--- src/rtl/alkmuxenc_pkg.sv ---
// Shared constants, state encoding and helpers for the ALK MUX-field encoder.
// Carry-force checker enabled by defining ALKMUXENC_CHECK_EN.
package alkmuxenc_pkg;

  localparam logic [2:0] SRC_PASS  = 3'd0;
  localparam logic [2:0] SRC_SHIFT = 3'd1;
  localparam logic [2:0] SRC_BSWAP = 3'd2;
  localparam logic [2:0] SRC_SEXT  = 3'd3;
  localparam logic [2:0] SRC_ZXB   = 3'd4;
  localparam logic [2:0] SRC_ZXW   = 3'd5;
  localparam logic [2:0] SRC_LIT   = 3'd6;
  localparam logic [2:0] SRC_ILL   = 3'd7;

  localparam logic [1:0] LSZ_BYTE = 2'b00;
  localparam logic [1:0] LSZ_WORD = 2'b01;
  localparam logic [1:0] LSZ_LONG = 2'b10;
  localparam logic [1:0] LSZ_ILL  = 2'b11;

  localparam logic [3:0] MUX_PASS  = 4'b0000;
  localparam logic [3:0] MUX_SHIFT = 4'b0001;
  localparam logic [3:0] MUX_BSWAP = 4'b0010;
  localparam logic [3:0] MUX_SEXT  = 4'b0011;
  localparam logic [3:0] MUX_ZXB   = 4'b0100;
  localparam logic [3:0] MUX_ZXW   = 4'b1100;
  localparam logic [3:0] MUX_LIT   = 4'b0111;
  localparam logic [3:0] MUX_RSVD  = 4'b1101;
  localparam logic [3:0] MUX_LITL  = 4'b1111;

  typedef enum logic [1:0] {
    StIdle  = 2'd0,
    StFetch = 2'd1,
    StIssue = 2'd2
  } state_e;

  function automatic int unsigned lsz_bytes(input logic [1:0] lsz);
    case (lsz)
      LSZ_BYTE: return 1;
      LSZ_WORD: return 2;
      default:  return 4;
    endcase
  endfunction

  // Fields whose ALK path forces carry-out low.
  function automatic logic force_cout0(input logic [3:0] mux, input logic long_l);
    return (mux == MUX_ZXB) || (mux == MUX_ZXW) || (mux == MUX_LIT) ||
           (mux == MUX_RSVD) || (mux == MUX_LITL) || !long_l;
  endfunction

endpackage

--- src/rtl/alkmuxenc_lut.sv ---
// Combinational source-class/literal-size to MUX field encoder with illegal-code detect.
module alkmuxenc_lut
  import alkmuxenc_pkg::*;
(
  input  logic [2:0] i_src,
  input  logic [1:0] i_size,
  output logic [3:0] o_mux,
  output logic       o_lit,
  output logic       o_err
);

  always_comb begin
    o_mux = MUX_PASS;
    o_lit = 1'b0;
    o_err = 1'b0;
    unique case (i_src)
      SRC_PASS:  o_mux = MUX_PASS;
      SRC_SHIFT: o_mux = MUX_SHIFT;
      SRC_BSWAP: o_mux = MUX_BSWAP;
      SRC_SEXT:  o_mux = MUX_SEXT;
      SRC_ZXB:   o_mux = MUX_ZXB;
      SRC_ZXW:   o_mux = MUX_ZXW;
      SRC_LIT: begin
        if (i_size == LSZ_ILL) begin
          o_err = 1'b1;
        end else begin
          o_lit = 1'b1;
          o_mux = (i_size == LSZ_LONG) ? MUX_LITL : MUX_LIT;
        end
      end
      SRC_ILL:   o_err = 1'b1;
    endcase
  end

endmodule

--- src/rtl/alkmuxenc.sv ---
// ALK MUX-field encoder: accepts source-class micro-ops, fetches literal bytes from the IB,
// issues mux_h/long_lit_l/lit_data_h. Optional carry-force predictor: ALKMUXENC_CHECK_EN.
module alkmuxenc
  import alkmuxenc_pkg::*;
#(
  parameter int unsigned LIT_W = 32,
  parameter int unsigned MAXB  = 4
) (
  input  logic             clk_h,
  input  logic             reset_l,
  input  logic             uop_valid_h,
  input  logic [2:0]       uop_src_h,
  input  logic [1:0]       lit_size_h,
  input  logic             flush_h,
  input  logic             ib_valid_h,
  input  logic [7:0]       ib_byte_h,
  output logic             ib_take_h,
  output logic             busy_h,
  output logic             issue_h,
  output logic [3:0]       mux_h,
  output logic             long_lit_l,
  output logic [LIT_W-1:0] lit_data_h,
  output logic             err_h,
  output logic             force_cout0_l
);

  localparam int unsigned CntW = $clog2(MAXB + 1);

  state_e           r_state, w_state_d;
  logic [CntW-1:0]  r_cnt, w_cnt_d;
  logic [1:0]       r_size, w_size_d;
  logic [3:0]       r_mux, w_mux_d;
  logic [LIT_W-1:0] r_lit, w_lit_d;
  logic             r_issue, w_issue_d;
  logic             r_long, w_long_d;
  logic             r_err, w_err_d;
  logic             r_busy;

  logic [2:0] w_lut_src;
  logic [1:0] w_lut_size;
  logic [3:0] w_lut_mux;
  logic       w_lut_lit;
  logic       w_lut_err;

  // While fetching, the encoder is re-pointed at the latched literal size.
  assign w_lut_src  = (r_state == StFetch) ? SRC_LIT : uop_src_h;
  assign w_lut_size = (r_state == StFetch) ? r_size  : lit_size_h;

  alkmuxenc_lut u_lut (
    .i_src  (w_lut_src),
    .i_size (w_lut_size),
    .o_mux  (w_lut_mux),
    .o_lit  (w_lut_lit),
    .o_err  (w_lut_err)
  );

  always_comb begin
    w_state_d = r_state;
    w_cnt_d   = r_cnt;
    w_size_d  = r_size;
    w_mux_d   = r_mux;
    w_lit_d   = r_lit;
    w_issue_d = 1'b0;
    w_long_d  = 1'b1;
    w_err_d   = 1'b0;
    ib_take_h = 1'b0;
    if (flush_h) begin
      w_state_d = StIdle;
      w_cnt_d   = '0;
    end else begin
      unique case (r_state)
        StIdle: begin
          if (uop_valid_h) begin
            if (w_lut_err) begin
              w_err_d = 1'b1;
            end else if (w_lut_lit) begin
              w_state_d = StFetch;
              w_size_d  = lit_size_h;
              w_cnt_d   = '0;
              w_lit_d   = '0;
            end else begin
              w_state_d = StIssue;
              w_mux_d   = w_lut_mux;
              w_issue_d = 1'b1;
            end
          end
        end
        StFetch: begin
          ib_take_h = ib_valid_h;
          if (ib_valid_h) begin
            for (int b = 0; b < int'(LIT_W / 8); b++) begin
              if (r_cnt == CntW'(b)) w_lit_d[8*b +: 8] = ib_byte_h;
            end
            w_cnt_d = r_cnt + CntW'(1);
            if (w_cnt_d == CntW'(lsz_bytes(r_size))) begin
              w_state_d = StIssue;
              w_cnt_d   = '0;
              w_mux_d   = w_lut_mux;
              w_long_d  = (r_size != LSZ_LONG);
              w_issue_d = 1'b1;
            end
          end
        end
        StIssue: w_state_d = StIdle;
        default: w_state_d = StIdle;
      endcase
    end
  end

  always_ff @(posedge clk_h or negedge reset_l) begin
    if (!reset_l) begin
      r_state <= StIdle;
      r_cnt   <= '0;
      r_size  <= LSZ_BYTE;
      r_mux   <= MUX_PASS;
      r_lit   <= '0;
      r_issue <= 1'b0;
      r_long  <= 1'b1;
      r_err   <= 1'b0;
      r_busy  <= 1'b0;
    end else begin
      r_state <= w_state_d;
      r_cnt   <= w_cnt_d;
      r_size  <= w_size_d;
      r_mux   <= w_mux_d;
      r_lit   <= w_lit_d;
      r_issue <= w_issue_d;
      r_long  <= w_long_d;
      r_err   <= w_err_d;
      r_busy  <= (w_state_d != StIdle);
    end
  end

  assign busy_h     = r_busy;
  assign issue_h    = r_issue;
  assign mux_h      = r_mux;
  assign long_lit_l = r_long;
  assign lit_data_h = r_lit;
  assign err_h      = r_err;

`ifdef ALKMUXENC_CHECK_EN
  logic r_force;

  always_ff @(posedge clk_h or negedge reset_l) begin
    if (!reset_l) begin
      r_force <= 1'b1;
    end else begin
      r_force <= ~(w_issue_d & force_cout0(w_mux_d, w_long_d));
    end
  end

  assign force_cout0_l = r_force;
`else
  assign force_cout0_l = 1'b1;
`endif

endmodule

--- config.mk ---
export PLATFORM = ihp-sg13g2
export DESIGN_NAME = alkmuxenc
export DESIGN_NICKNAME = d
export VERILOG_FILES = /design/src/rtl/alkmuxenc_pkg.sv /design/src/rtl/alkmuxenc_lut.sv /design/src/rtl/alkmuxenc.sv
export SDC_FILE = /design/constraint.sdc
export NUM_CORES = 1
export LEC_CHECK = 0
export ABC_AREA = 1
export BUFFER_PORTS_ARGS = -buffer_cell sg13g2_buf_4
export CORE_ASPECT_RATIO = 1.75
export CORE_MARGIN = 25
export CORE_UTILIZATION = 48
export DETAILED_ROUTE_END_ITERATION = 6
export PLACE_DENSITY = 0.77
export SYNTH_ARGS = -nofsm -noshare
export SYNTH_HDL_FRONTEND = slang
export SYNTH_SLANG_ARGS = --single-unit
--- constraint.sdc ---
create_clock -name clk_h -period 1.1 [get_ports clk_h]
set_input_delay 0.22 -clock clk_h [delete_from_list [all_inputs] [get_ports clk_h]]
set_output_delay 0.22 -clock clk_h [all_outputs]
set_load 0.01 [all_outputs]
==> results.md, run 1 <==
Outcome:
- The flow ran to the end, but the final reports show violations.
- The final reports fail on setup timing.

Floorplanning:
- Across the placement rows, the number of tap cells is 0.
- Measured along the x axis, the die boundary spans 120 um.
- The initial core utilization is 50.7%.
- The area of the core is 8100 sq um.
- The floorplan row count is 31.
- From bottom edge to top edge, the die measures 172 um.
- The floorplan step defined a die boundary enclosing 20700 sq um.
- The top-level port count is 60.

STA:
- The worst pin sits at a relative slew slack of 91.0%.
- The setup-violating endpoint count in the final report is 45.
- The final hold violation count is 0.
- The final critical-path setup slack is -0.168 ns.
- The highest attainable clock frequency is 789 MHz.
- The total count of max-transition violations in the final report is 0.
- Clock skew on the completed layout was measured at 0.0118 ns.
- The max-fanout violation count came to 0.
- The post-route fraction of the period consumed by the critical path is 115%.
- For the pin with the worst max-slew slack, the measured transition is 0.225 ns.
- Setup repair after global routing could not meet its margin everywhere.
- After layout, the minimum clock period comes to 1.27 ns.

Clock network:
- For the worst-skew pair, the clock arrives at the later sink with an insertion delay of 0.23 ns.
- The number of hold buffers added after CTS was 0.
- Counting the buffers created by CTS gives 9.
- After clock tree synthesis, the clock-pin slew on the worst setup and hold paths is 0.05 ns.
- The number of levels in the clock H-tree is 3.
- The buffer cell driving the clock tree root is sg13g2_buf_4.
- The number of buffers on the longest clock path is 2.
- CTS saw 46 sinks.
- TritonCTS built the clock tree.

Route:
- Dividing the detail-routed wire length by the instance count gives 24.1 um.
- The detailed router placed 2423 vias in this run.
- The number of design-rule violations left by the first detailed-router iteration is 160.
- The first TritonRoute pass finished after 4 iterations.
- In the detailed route, the total length drawn on Metal4 is 658 um.
- The DRC violation count after routing is 0.
- Once detail routing completed, the nets flagged for antenna violations numbered 0.
- The total wire length is 10500 um.
- The Metal3 wirelength from detailed routing is 3750 um.
- The wire length on Metal2 is 6090 um.
- The mean number of vias per cell is 5.57.

Synthesis:
- The predominant post-synthesis flop cell is sg13g2_dfrbpq_1.
- The mapped cell area is 4100 sq um.
- Of the post-synthesis cell area, the dominant cell type holds 54.9%.
- The synthesized flop and latch total is 46.
- For this run, the number of Yosys warnings is 1.
- By count the netlist is led by sg13g2_nand2_1, sg13g2_dfrbpq_1, sg13g2_nand3_1.
- The average size of a mapped cell is 15.4 sq um.
- For this run, the register share of the synthesized area comes to 54.9%.
- After synthesis, the cell types taking the most area are sg13g2_dfrbpq_1, sg13g2_nand2_1, sg13g2_nand3_1, sg13g2_nand2_2, sg13g2_nor2b_1.
- After synthesis, the netlist uses 23 different library cells.
- The number of nets handed over by synthesis was 285.
- The cell accounting for the most synthesized area is sg13g2_dfrbpq_1.
- The cell count after synthesis came out at 267.
- Among all cell types in the netlist, the one instantiated most often is sg13g2_nand2_1.

Global routing:
- The busiest metal layer after global routing is Metal2.
- The global routing Metal3 resource utilization is 9.11%.
- Global routing consumed, on the Metal4 layer, 0.579% of the routing resources.
- Global routing used 7.09% of the available tracks.
- The wire length of the first global-routing pass is 15700 um.
- In the global route stage, Metal2 resource usage came out at 20.1%.
- After global routing the overflow that remains totals 0.
- The initial antenna violation count is 0.
- The number of global-route vias before repair is 2408.
- Entering global routing, the biggest net connects 9 pins.

Setup path:
- The highest fanout seen on the critical path is 8.
- The number of buffers and inverters on the critical path is 3.
- Broken down by cell family, the worst path's largest delay share belongs to simple AND/OR/NAND/NOR gates.
- The critical path goes through inv_4 > nand2_2 > nand2_2 > nand2_2 > nand2_2 > nand2_2 > a21oi_2 > buf_8 > nand2_2 > buf_2 > nand2_2 > nand2_1.
- The depth of the critical timing path with buffers and inverters included is 12.
- The critical path data arrival time is 1.38 ns.
- STA classifies the critical path startpoint as a register.
- The most common cell type on the critical path is sg13g2_nand2_2.
- The origin of the critical flop-to-flop path is issue_h.
- The required time of the critical path is 1.21 ns.
- The endpoint of the worst register-to-register path is lit_data_h[16].
- The slowest stage of the critical path is the sg13g2_dfrbpq_2 cell.
- The type of the setup path with the least slack is register to register.
- Following the worst setup path forward leads to its endpoint at lit_data_h[16].
- Across all register-to-register paths, the minimum setup slack is -0.17 ns.
- The largest single stage delay on the critical path is 0.21 ns.
- The critical path starts at issue_h.
- The worst reg2reg path depth is 12.
- STA classifies the critical path endpoint as a register.

Final layout:
- With fillers left out, the area of the finished cells amounts to 6360 sq um.
- After the flow finishes, the layout carries non-filler instances totaling 435.
- The number of antenna repair diodes is 0.
- Of the cells placed in the final design, the portion with a size suffix greater than 1 is 43.0%.
- The number of nets in the final layout is 448.
- The area growth from synthesis to final layout is 55.1%.

Placement:
- The final estimated routing congestion in global placement is 0.517.
- After detailed placement, the total cell area comes to 5530 sq um.
- Buffers placed on the I/O ports in this run total 58.
- After detailed placement, the design holds a cell count of 391.
- Summed over all nets, the half-perimeter wirelength after detailed placement is 8070 um.

Worst hold path:
- The path class of the tightest hold or removal check is primary input to register.

Power and ir drop:
- Summed over all nets, the switching power comes to 0.00127 W.
- The clock network power share is 14.1%.
- The switching share of power is 24.2%.
- Cell internal power was estimated by the tool at 0.00398 W.
- The static leakage is 160 nW.
- The power share of the sequential group is 56.1%.
- The total power is 0.00524 W.
- The cell area power density is 824 nW/um^2.
- The share of power burned in combinational logic is 29.8%.
- The largest vdd supply drop is 5.86 mV.

Flow run:
- The number of maximum-capacitance violations is 0.
## layer usage
metal	vias up	part of all wire, %
Metal1	1241	-
Metal2	1086	58
Metal3	90	36
Metal4	6	6.3
Metal5	-	0.048
## worst register-to-register path, stage by stage, from the launching register on
cell and delay, ns:
sg13g2_dfrbpq_2 0.21, sg13g2_inv_4 0.03, sg13g2_nand2_2 0.11, sg13g2_nand2_2 0.06
sg13g2_nand2_2 0.06, sg13g2_nand2_2 0.07, sg13g2_nand2_2 0.06, sg13g2_a21oi_2 0.13
sg13g2_buf_8 0.13, sg13g2_nand2_2 0.09, sg13g2_buf_2 0.11, sg13g2_nand2_2 0.03
sg13g2_nand2_1 0.04
## power groups by stage
stage	Combinational, W	Sequential [W]	Clock (W)
after floorplan	0.000421	0.00297	0
after global placement	0.00122	0.00294	0
after detailed placement	0.00125	0.00295	0
after CTS	0.00139	0.00292	0.000757
after global routing	0.00170	0.00296	0.000826
final	0.00156	0.00294	0.000739
## kinds of logic after synthesis
kind of cell | after synthesis | share of synthesized area [%]
other | 1 | 0.177
and+or+nand+nor | 180 | 36.3
AOI/OAI and AO/OA | 17 | 4.42
DFF | 46 | 54.9
buffers and inverters | 20 | 3.09
xor gates and xnor gates | 3 | 1.06
## flip-flops by register name, indices dropped and copies added, names as in the netlist, 2 cells and up
signal and count:
r_cnt 3, mux_h 4, lit_data_h 32, r_size 2
## cells in the final DEF, fill, tap and decap left out, drive strengths merged, types with 2 or more instances in the layout
master and n:
buf 172, nand2 102, nand3 46, dfrbpq 46, inv 16, nor2 13, nor2b 9, a21oi 9
o21ai 8, nand2b 3, xnor2 2, nand3b 2, nand4 2
## worst min path at each step
stage	startpoint	end	slack, ns	depth (start not counted)
floorplan	r_size[1]	long_lit_l	0.28	2
CTS	lit_size_h[0]	r_size[0]	0.18	3
detailed placement	lit_data_h[28]	lit_data_h[28]	0.28	2
global route	reset_l	r_size[1]	0.18	1
finish	lit_size_h[0]	r_size[0]	0.18	3
global placement	lit_data_h[0]	lit_data_h[0]	0.28	2
## through the flow
step / setup slack (ns) / hold slack [ns] / utilization [%] / setup TNS (ns)
after floorplan: -0.0163 / 0.281 / - / -0.365
after global placement: -0.0976 / 0.279 / 68.3 / -1.68
after detailed placement: -0.158 / 0.281 / 68.3 / -3.14
after CTS: -0.0953 / 0.178 / 74.2 / -3.35
after global routing: -0.250 / 0.180 / 78.6 / -9.07
final: -0.168 / 0.183 / 78.6 / -5.23
## timing repair
item / 4_1_cts / 5_1_grt
gates resized for setup: 30 / 57
setup buffers: 18 / 17
pin swaps: 15 / 19
setup endpoints to repair: 45 / 46
## final cells by class
cell class | count | area [sq um]
Clock buffer | 14 | 167
Clock inverter | 2 | 10.9
Fill cell | 354 | 1730
Inverter | 14 | 94.3
Multi-Input combinational cell | 200 | 1930
Sequential cell | 46 | 2260
Tie cell | 1 | 7.26
Timing Repair Buffer | 158 | 1900
(Power assumes the default switching activity.)
==> inputs of run 2 (changes only) <==
--- a/config.mk
+++ b/config.mk
@@ -11,6 +11,7 @@
 export CORE_MARGIN = 25
 export CORE_UTILIZATION = 48
 export DETAILED_ROUTE_END_ITERATION = 6
+export MAX_ROUTING_LAYER = Metal4
 export PLACE_DENSITY = 0.77
 export SYNTH_ARGS = -nofsm -noshare
 export SYNTH_HDL_FRONTEND = slang
==> run 2 against run 1 <==
  * Maximum frequency increased by 1.0%
  * Power increased by 0.21%
  * Utilization about the same
  * Via count decreased by 0.12%
  * First-iteration DRC count increased by 2.5%
  * Largest power group unchanged
  * Critical path depth unchanged
  * Clock power increased by 0.7%
  * Global-route usage increased by 2.8 points
  * Flip-flop and latch count unchanged
  * The run still ends with setup timing unresolved
  * Worst setup slack improved by 0.013 ns
==> results.md, run 2 (synthesized netlist as in run 1, its figures left out) <==
Final layout:
- The number of antenna repair diodes is 0 (unchanged).
- The post-layout utilization of the core was 78.6% (about the same).
- The number of nets in the final layout was 446 (was 448).
- The fraction of layout cells with a size suffix above 1 is 43.4% (was 43.0%).
- Leading cell types in the layout, fill and taps excluded: sg13g2_buf_4, sg13g2_buf_1, sg13g2_nand2_2 (unchanged).
- The count of fill cells added during filler insertion came to 344 (was 354).
- The number of flip-flops under the largest register name is 32 (unchanged).
- The area growth from synthesis to final layout is 55.1% (about the same).
- The area used by multi-input combinational logic came to 1930 sq um (about the same).
- The library cell used most frequently in the layout, excluding fill and tap cells, is sg13g2_buf_4.
- The footprint of the flip-flops and latches is 2260 sq um (unchanged).

Clock network:
- The source-to-sink clock delay at the later pin of the worst-skew pair was 0.23 ns (about the same).
- The number of clock sinks was 46 (unchanged).
- The TritonCTS clock tree was built (unchanged).
- The number of buffers on the longest clock path came to 2 (unchanged).
- The total clock buffers created by CTS is 9 (unchanged).
- The number of levels in the clock H-tree was 3 (unchanged).
- The buffer cell driving the clock tree root was sg13g2_buf_4 (unchanged).
- The clock slew seen by the registers of the worst setup and hold paths came to 0.05 ns (about the same).

Power and ir drop:
- The switching power came to 0.00127 W (about the same).
- The static leakage is 161 nW (was 160 nW).
- The share of power burned in combinational logic is 29.9% (was 29.8%).
- The largest vdd supply drop is 5.85 mV (was 5.86 mV).
- The internal portion of total power is 0.00399 W (was 0.00398 W).
- The power share of the sequential group is 55.9% (was 56.1%).
- The clock network power share is 14.2% (was 14.1%).
- The cell area power density is 825 nW/um^2 (was 824 nW/um^2).
- The switching share of power was 24.2% (about the same).

Global routing:
- The combined global-route utilization of all metal layers is 9.86% (was 7.09%).
- The initial antenna violation count is 0 (unchanged).
- The final global-route overflow total is 0 (unchanged).
- The global routing Metal3 resource utilization is 9.08% (was 9.11%).
- The maximum number of pins on one net before global-route repair is 9 (unchanged).
- The Metal2 layer usage reported by global route was 20.2% (was 20.1%).
- The number of global-route vias before repair is 2431 (was 2408).
- The Metal4 track demand over resource in global routing is 0.579% (unchanged).
- The busiest metal layer after global routing was Metal2 (unchanged).
- The wire length of the first global-routing pass is 15800 um (was 15700 um).

Floorplanning:
- The area of the core is 8100 sq um (unchanged).
- The initial core utilization is 50.7% (unchanged).
- The height of the chip is 172 um (unchanged).
- The top-level port count was 60 (unchanged).
- The floorplan row count is 31 (unchanged).
- The total die area is 20700 sq um (unchanged).
- The well tap count came to 0 (unchanged).
- The die extent in x came to 120 um (unchanged).

Setup path:
- The required time of the critical path is 1.21 ns (about the same).
- The type of the setup path with the least slack is register to register (unchanged).
- The type of destination of the critical path is a register (unchanged).
- The internal reg-to-reg setup slack is -0.16 ns (was -0.17 ns).
- The highest fanout seen on the critical path is 7 (was 8).
- The critical path data arrival time was 1.36 ns (was 1.38 ns).
- The kind of start point of the critical path is a register (unchanged).

STA:
- The final hold violation count is 0 (unchanged).
- The pin slew with the least headroom to its limit is 0.236 ns (was 0.225 ns).
- The final critical-path setup slack is -0.155 ns (was -0.168 ns).
- The setup-violating endpoint count in the final report is 45 (unchanged).
- The minimum clock period is 1.26 ns (was 1.27 ns).
- Setup repair after global routing missed its margin: yes (unchanged).
- The total count of max-transition violations in the final report is 0 (unchanged).
- The max-fanout violation count was 0 (unchanged).
- The post-route fraction of the period consumed by the critical path is 114% (was 115%).
- The headroom to the max-slew limit is 90.6% (was 91.0%).
- The worst setup skew after layout was 0.0112 ns (was 0.0118 ns).
- The highest attainable clock frequency came to 797 MHz (was 789 MHz).
- The final setup TNS is -4.73 ns (was -5.23 ns).

Outcome:
- Failing checks: setup timing (unchanged).
- Outcome: finished, violations left (unchanged).

Placement:
- The estimated wirelength of the detail-placed design is 8070 um (unchanged).
- The final estimated routing congestion in global placement was 0.639 (was 0.517).
- The number of buffer cells added on primary ports came to 58 (unchanged).

Route:
- The number of antenna-violating nets in the routed design came to 0 (unchanged).
- The first-pass iteration count of the detailed router is 4 (unchanged).
- The total wire length is 10600 um (was 10500 um).
- The wire length per cell after detailed routing is 24.5 um (was 24.1 um).
- The routed via count is 2420 (was 2423).
- The mean number of vias per cell came to 5.59 (was 5.57).
- The number of design-rule violations left by the first detailed-router iteration is 164 (was 160).
- The DRC violation count after routing came to 0 (unchanged).

Worst hold path:
- The path category of the worst min-delay check is primary input to register (unchanged).

Flow run:
- The number of maximum-capacitance violations is 0 (unchanged).
run 2: cell types whose count changed in the layout (fill, tap and decap cells not counted), sizes merged:
cell  change
buf       -2
run 2: worst paths after layout:
| kind | cells after the start | from | end |
|---|---|---|---|
| max | 12 | issue_h | lit_data_h[13] |
| min | 3 | lit_size_h[0] | r_size[0] |
| max reg2reg | 12 | issue_h | lit_data_h[13] |
| min reg2reg | 2 | lit_data_h[28] | lit_data_h[28] |
| max in group asynchronous | 3 | reset_l | lit_data_h[14] |
| min in group asynchronous | 1 | reset_l | err_h |
run 2: layout make-up:
type / count / share of cell area [%]
sequential: 46 / 35.5
multi-input combinational: 200 / 30.4
timing repair buffer: 156 / 29.9
clock buffer: 14 / 2.62
inverter: 14 / 1.42
clock inverter: 2 / 0.171
tie: 1 / 0.114
run 2: repair_timing:
item,4_1_cts,5_1_grt
setup buffers,18,15
gates resized for setup,30,56
setup endpoints to repair,45,46
hold buffers,0,0
gates cloned,0,0
pin swaps,15,21
run 2: critical path, cell delays in order (launching register included):
cell and delay (ns):
sg13g2_dfrbpq_2 0.21, sg13g2_inv_4 0.03, sg13g2_nand2_2 0.11, sg13g2_nand2_2 0.06
sg13g2_nand2_2 0.06, sg13g2_nand2_2 0.06, sg13g2_nand2_2 0.06, sg13g2_a21oi_2 0.13
sg13g2_buf_8 0.12, sg13g2_nand2_2 0.08, sg13g2_buf_1 0.10, sg13g2_nand2_2 0.04
sg13g2_nand2_2 0.06
run 2: power groups by stage:
stage	registers [W]	clock network (W)	logic [W]
4_1_cts	0.00292	0.000757	0.00139
6_report	0.00294	0.000744	0.00157
3_5_place_dp	0.00295	0	0.00125
2_1_floorplan	0.00297	0	0.000421
5_1_grt	0.00296	0.000830	0.00171
3_3_place_gp	0.00294	0	0.00122
run 2: metrics by stage:
step / power [W] / std cells / hold slack, ns / worst slack [ns] / instance area (sq um)
3_3_place_gp: 0.00416 / 391 / 0.279 / -0.0976 / 5530
2_1_floorplan: 0.00340 / 267 / 0.281 / -0.0163 / 4120
4_1_cts: 0.00507 / 425 / 0.178 / -0.0953 / 6010
6_report: 0.00525 / 433 / 0.184 / -0.155 / 6370
3_5_place_dp: 0.00420 / 391 / 0.281 / -0.158 / 5530
5_1_grt: 0.00551 / 433 / 0.182 / -0.250 / 6370
run 2: routing by layer:
metal   part of all wire (%)  wire, um
Metal2                    57      6010
Metal5                     0         0
Metal4                   7.3       775
Metal3                    36      3800
==> inputs of run 3 (changes only) <==
--- a/config.mk
+++ b/config.mk
@@ -13,6 +13,7 @@
 export DETAILED_ROUTE_END_ITERATION = 6
 export MAX_ROUTING_LAYER = Metal4
 export PLACE_DENSITY = 0.77
+export REMOVE_ABC_BUFFERS = 1
 export SYNTH_ARGS = -nofsm -noshare
 export SYNTH_HDL_FRONTEND = slang
 export SYNTH_SLANG_ARGS = --single-unit
==> run 3 against run 2 <==
  * Clock power is 11% lower
  * Worst setup slack better by 0.026 ns
  * Design area is 3.1% lower
  * Largest cell class unchanged
  * The run still ends with setup timing unresolved
  * Register-to-register slack better by 0.03 ns
  * Count of clock-buffer cells in the layout is 5 lower
  * Largest power group unchanged
  * Cell count is 0.69% lower
  * Power is 4.4% lower
  * Combinational power is 8% lower
==> results.md, run 3 (synthesized netlist as in run 1, its figures left out) <==
Outcome:
- Outcome: finished, violations left (unchanged).
- Failing checks: setup timing (unchanged).

STA:
- The final hold violation count is 0 (unchanged).
- The worst setup skew after layout was 0.00670 ns (was 0.0112 ns).
- The headroom to the max-slew limit is 90.9% (was 90.6%).
- Setup repair after global routing missed its margin: yes (unchanged).
- The post-route fraction of the period consumed by the critical path is 112% (was 114%).
- The max-fanout violation count came to 0 (unchanged).
- The total count of max-transition violations in the final report is 0 (unchanged).
- The pin slew with the least headroom to its limit came to 0.227 ns (was 0.236 ns).
- The setup-violating endpoint count in the final report was 45 (unchanged).
- The final critical-path setup slack is -0.130 ns (was -0.155 ns).
- The minimum clock period is 1.23 ns (was 1.26 ns).
- The final setup TNS is -4.07 ns (was -4.73 ns).
- The highest attainable clock frequency came to 813 MHz (was 797 MHz).

Global routing:
- The final global-route overflow total is 0 (unchanged).
- The initial antenna violation count is 0 (unchanged).
- The maximum number of pins on one net before global-route repair is 9 (unchanged).
- The wire length of the first global-routing pass is 15500 um (was 15800 um).
- The combined global-route utilization of all metal layers is 9.72% (was 9.86%).
- The number of global-route vias before repair was 2310 (was 2431).

Setup path:
- The delay of the slowest cell on the worst path was 0.20 ns (was 0.21 ns).
- The cell with the largest stage delay on the worst path is sg13g2_dfrbpq_2 (unchanged).
- The buffering stage count on the worst path with inverters included is 4 (was 3).
- The highest fanout seen on the critical path is 5 (was 7).
- The cell family with the largest share of critical-path delay is simple AND/OR/NAND/NOR gates (unchanged).
- The most common cell type on the critical path is sg13g2_nand2_2 (unchanged).
- The required time of the critical path is 1.21 ns (about the same).
- Cell-by-cell listing of the critical path: inv_4 > nand2_2 > buf_2 > o21ai_1 > nand2_2 > buf_1 > a21oi_2 > nand2_2 > buf_2 > nand2_2 > nand2_2 (was inv_4 > nand2_2 > nand2_2 > nand2_2 > nand2_2 > nand2_2 > a21oi_2 > buf_8 > nand2_2 > buf_1 > nand2_2 > nand2_2).
- The type of destination of the critical path is a register (unchanged).
- The kind of start point of the critical path is a register (unchanged).
- The type of the setup path with the least slack is register to register (unchanged).
- The critical path data arrival time is 1.34 ns (was 1.36 ns).

Floorplanning:
- The initial core utilization is 50.7% (unchanged).
- The floorplan row count came to 31 (unchanged).
- The well tap count was 0 (unchanged).
- The area of the core is 8100 sq um (unchanged).
- The top-level port count is 60 (unchanged).
- The total die area is 20700 sq um (unchanged).
- The die extent in x is 120 um (unchanged).
- The height of the chip is 172 um (unchanged).

Final layout:
- The number of nets in the final layout is 448 (was 446).
- The post-layout utilization of the core is 76.2% (was 78.6%).
- The area growth from synthesis to final layout is 50.3% (was 55.1%).
- The number of antenna repair diodes is 0 (unchanged).
- Leading cell types in the layout, fill and taps excluded: sg13g2_buf_4, sg13g2_buf_1, sg13g2_nand2_1 (was sg13g2_buf_4, sg13g2_buf_1, sg13g2_nand2_2).
- The post-route non-filler standard cell count was 430 (was 433).
- The fraction of layout cells with a size suffix above 1 is 37.9% (was 43.4%).
- The post-layout instance area is 6170 sq um (was 6370 sq um).
- The most frequent standard cell in the layout excluding fill and tap cells is sg13g2_buf_4 (unchanged).
- The number of flip-flops under the largest register name came to 32 (unchanged).

Power and ir drop:
- The largest vdd supply drop is 15.9 mV (was 5.85 mV).
- The total power is 0.00502 W (was 0.00525 W).
- The cell area power density is 814 nW/um^2 (was 825 nW/um^2).
- The static leakage is 166 nW (was 161 nW).

Clock network:
- The number of levels in the clock H-tree is 3 (unchanged).
- The number of clock sinks is 46 (unchanged).
- The source-to-sink clock delay at the later pin of the worst-skew pair came to 0.23 ns (about the same).
- The clock slew seen by the registers of the worst setup and hold paths came to 0.05 ns (about the same).
- The number of buffers on the longest clock path is 2 (unchanged).
- The TritonCTS clock tree is built (unchanged).
- The total clock buffers created by CTS is 9 (unchanged).
- The total of hold buffers inserted after clock tree synthesis came to 0 (unchanged).
- The buffer cell driving the clock tree root is sg13g2_buf_4 (unchanged).

Route:
- The first-pass iteration count of the detailed router is 4 (unchanged).
- The wire length per cell after detailed routing is 24.0 um (was 24.5 um).
- The DRC violation count after routing is 0 (unchanged).
- The mean number of vias per cell is 5.58 (was 5.59).
- The number of design-rule violations left by the first detailed-router iteration is 152 (was 164).
- The routed via count was 2401 (was 2420).
- The total wire length is 10300 um (was 10600 um).
- The number of antenna-violating nets in the routed design is 0 (unchanged).

Placement:
- The number of placed cells counting well taps was 393 (was 391).
- The number of buffer cells added on primary ports is 58 (unchanged).
- The estimated wirelength of the detail-placed design is 7880 um (was 8070 um).
- The final estimated routing congestion in global placement is 0.651 (was 0.639).
- The placed standard-cell area is 5520 sq um (was 5530 sq um).

Flow run:
- The number of maximum-capacitance violations is 0 (unchanged).

Worst hold path:
- The path category of the worst min-delay check is primary input to register (unchanged).
run 3: cell count changes in the layout (fill, tap and decap cells not counted), sizes merged:
cell / change
buf: -3
run 3: worst paths after layout:
path	startpoint	end	slack [ns]	cells after the start
min reg2reg	lit_data_h[29]	lit_data_h[29]	0.29	2
max	issue_h	lit_data_h[21]	-0.13	11
min in group asynchronous	reset_l	err_h	0.20	1
max reg2reg	issue_h	lit_data_h[21]	-0.13	11
max in group asynchronous	reset_l	lit_data_h[23]	0.58	3
min	lit_size_h[0]	r_size[0]	0.18	3
run 3: where the power goes:
part	total, W	internal [W]	switching, W
registers	0.00292	0.00277	0.000156
logic	0.00144	0.000768	0.000668
clock network	0.000662	0.000306	0.000356
run 3: per-stage QoR:
stage / setup WS (ns) / hold slack [ns]
3_5_place_dp: -0.154 / 0.282
4_1_cts: -0.0916 / 0.172
2_1_floorplan: -0.509 / 0.281
3_3_place_gp: -0.0977 / 0.279
5_1_grt: -0.221 / 0.157
6_report: -0.130 / 0.182
run 3: per-layer routing:
| layer | vias to the layer above | wire [um] | share of wire [%] | global-route usage, % |
|---|---|---|---|---|
| Metal2 | 1060 | 5740 | 56 | 20.2 |
| Metal3 | 97 | 3930 | 38 | 8.96 |
| Metal1 | 1244 | - | - | - |
| Metal5 | - | 0 | 0 | - |
| Metal4 | 0 | 658 | 6.4 | 0.278 |
run 3: final cells by class:
cell class              count  area (sq um)
clock buffers               9           131
clock inverters             2          10.9
fillers                   377          1930
inverters                  14          83.5
multi-input cells         200          1860
flip-flops and latches     46          2260
tie cells                   1          7.26
repair buffers            158          1820
run 3: worst min-delay path, cell delays in order:
cell and delay (ns):
sg13g2_buf_4 0.06, sg13g2_inv_1 0.03, sg13g2_o21ai_1 0.06
run 3: timing repair:
action	CTS	global route
endpoints found under the setup margin	45	45
setup buffers	20	8
pin swaps	24	18
gates resized for setup	35	25
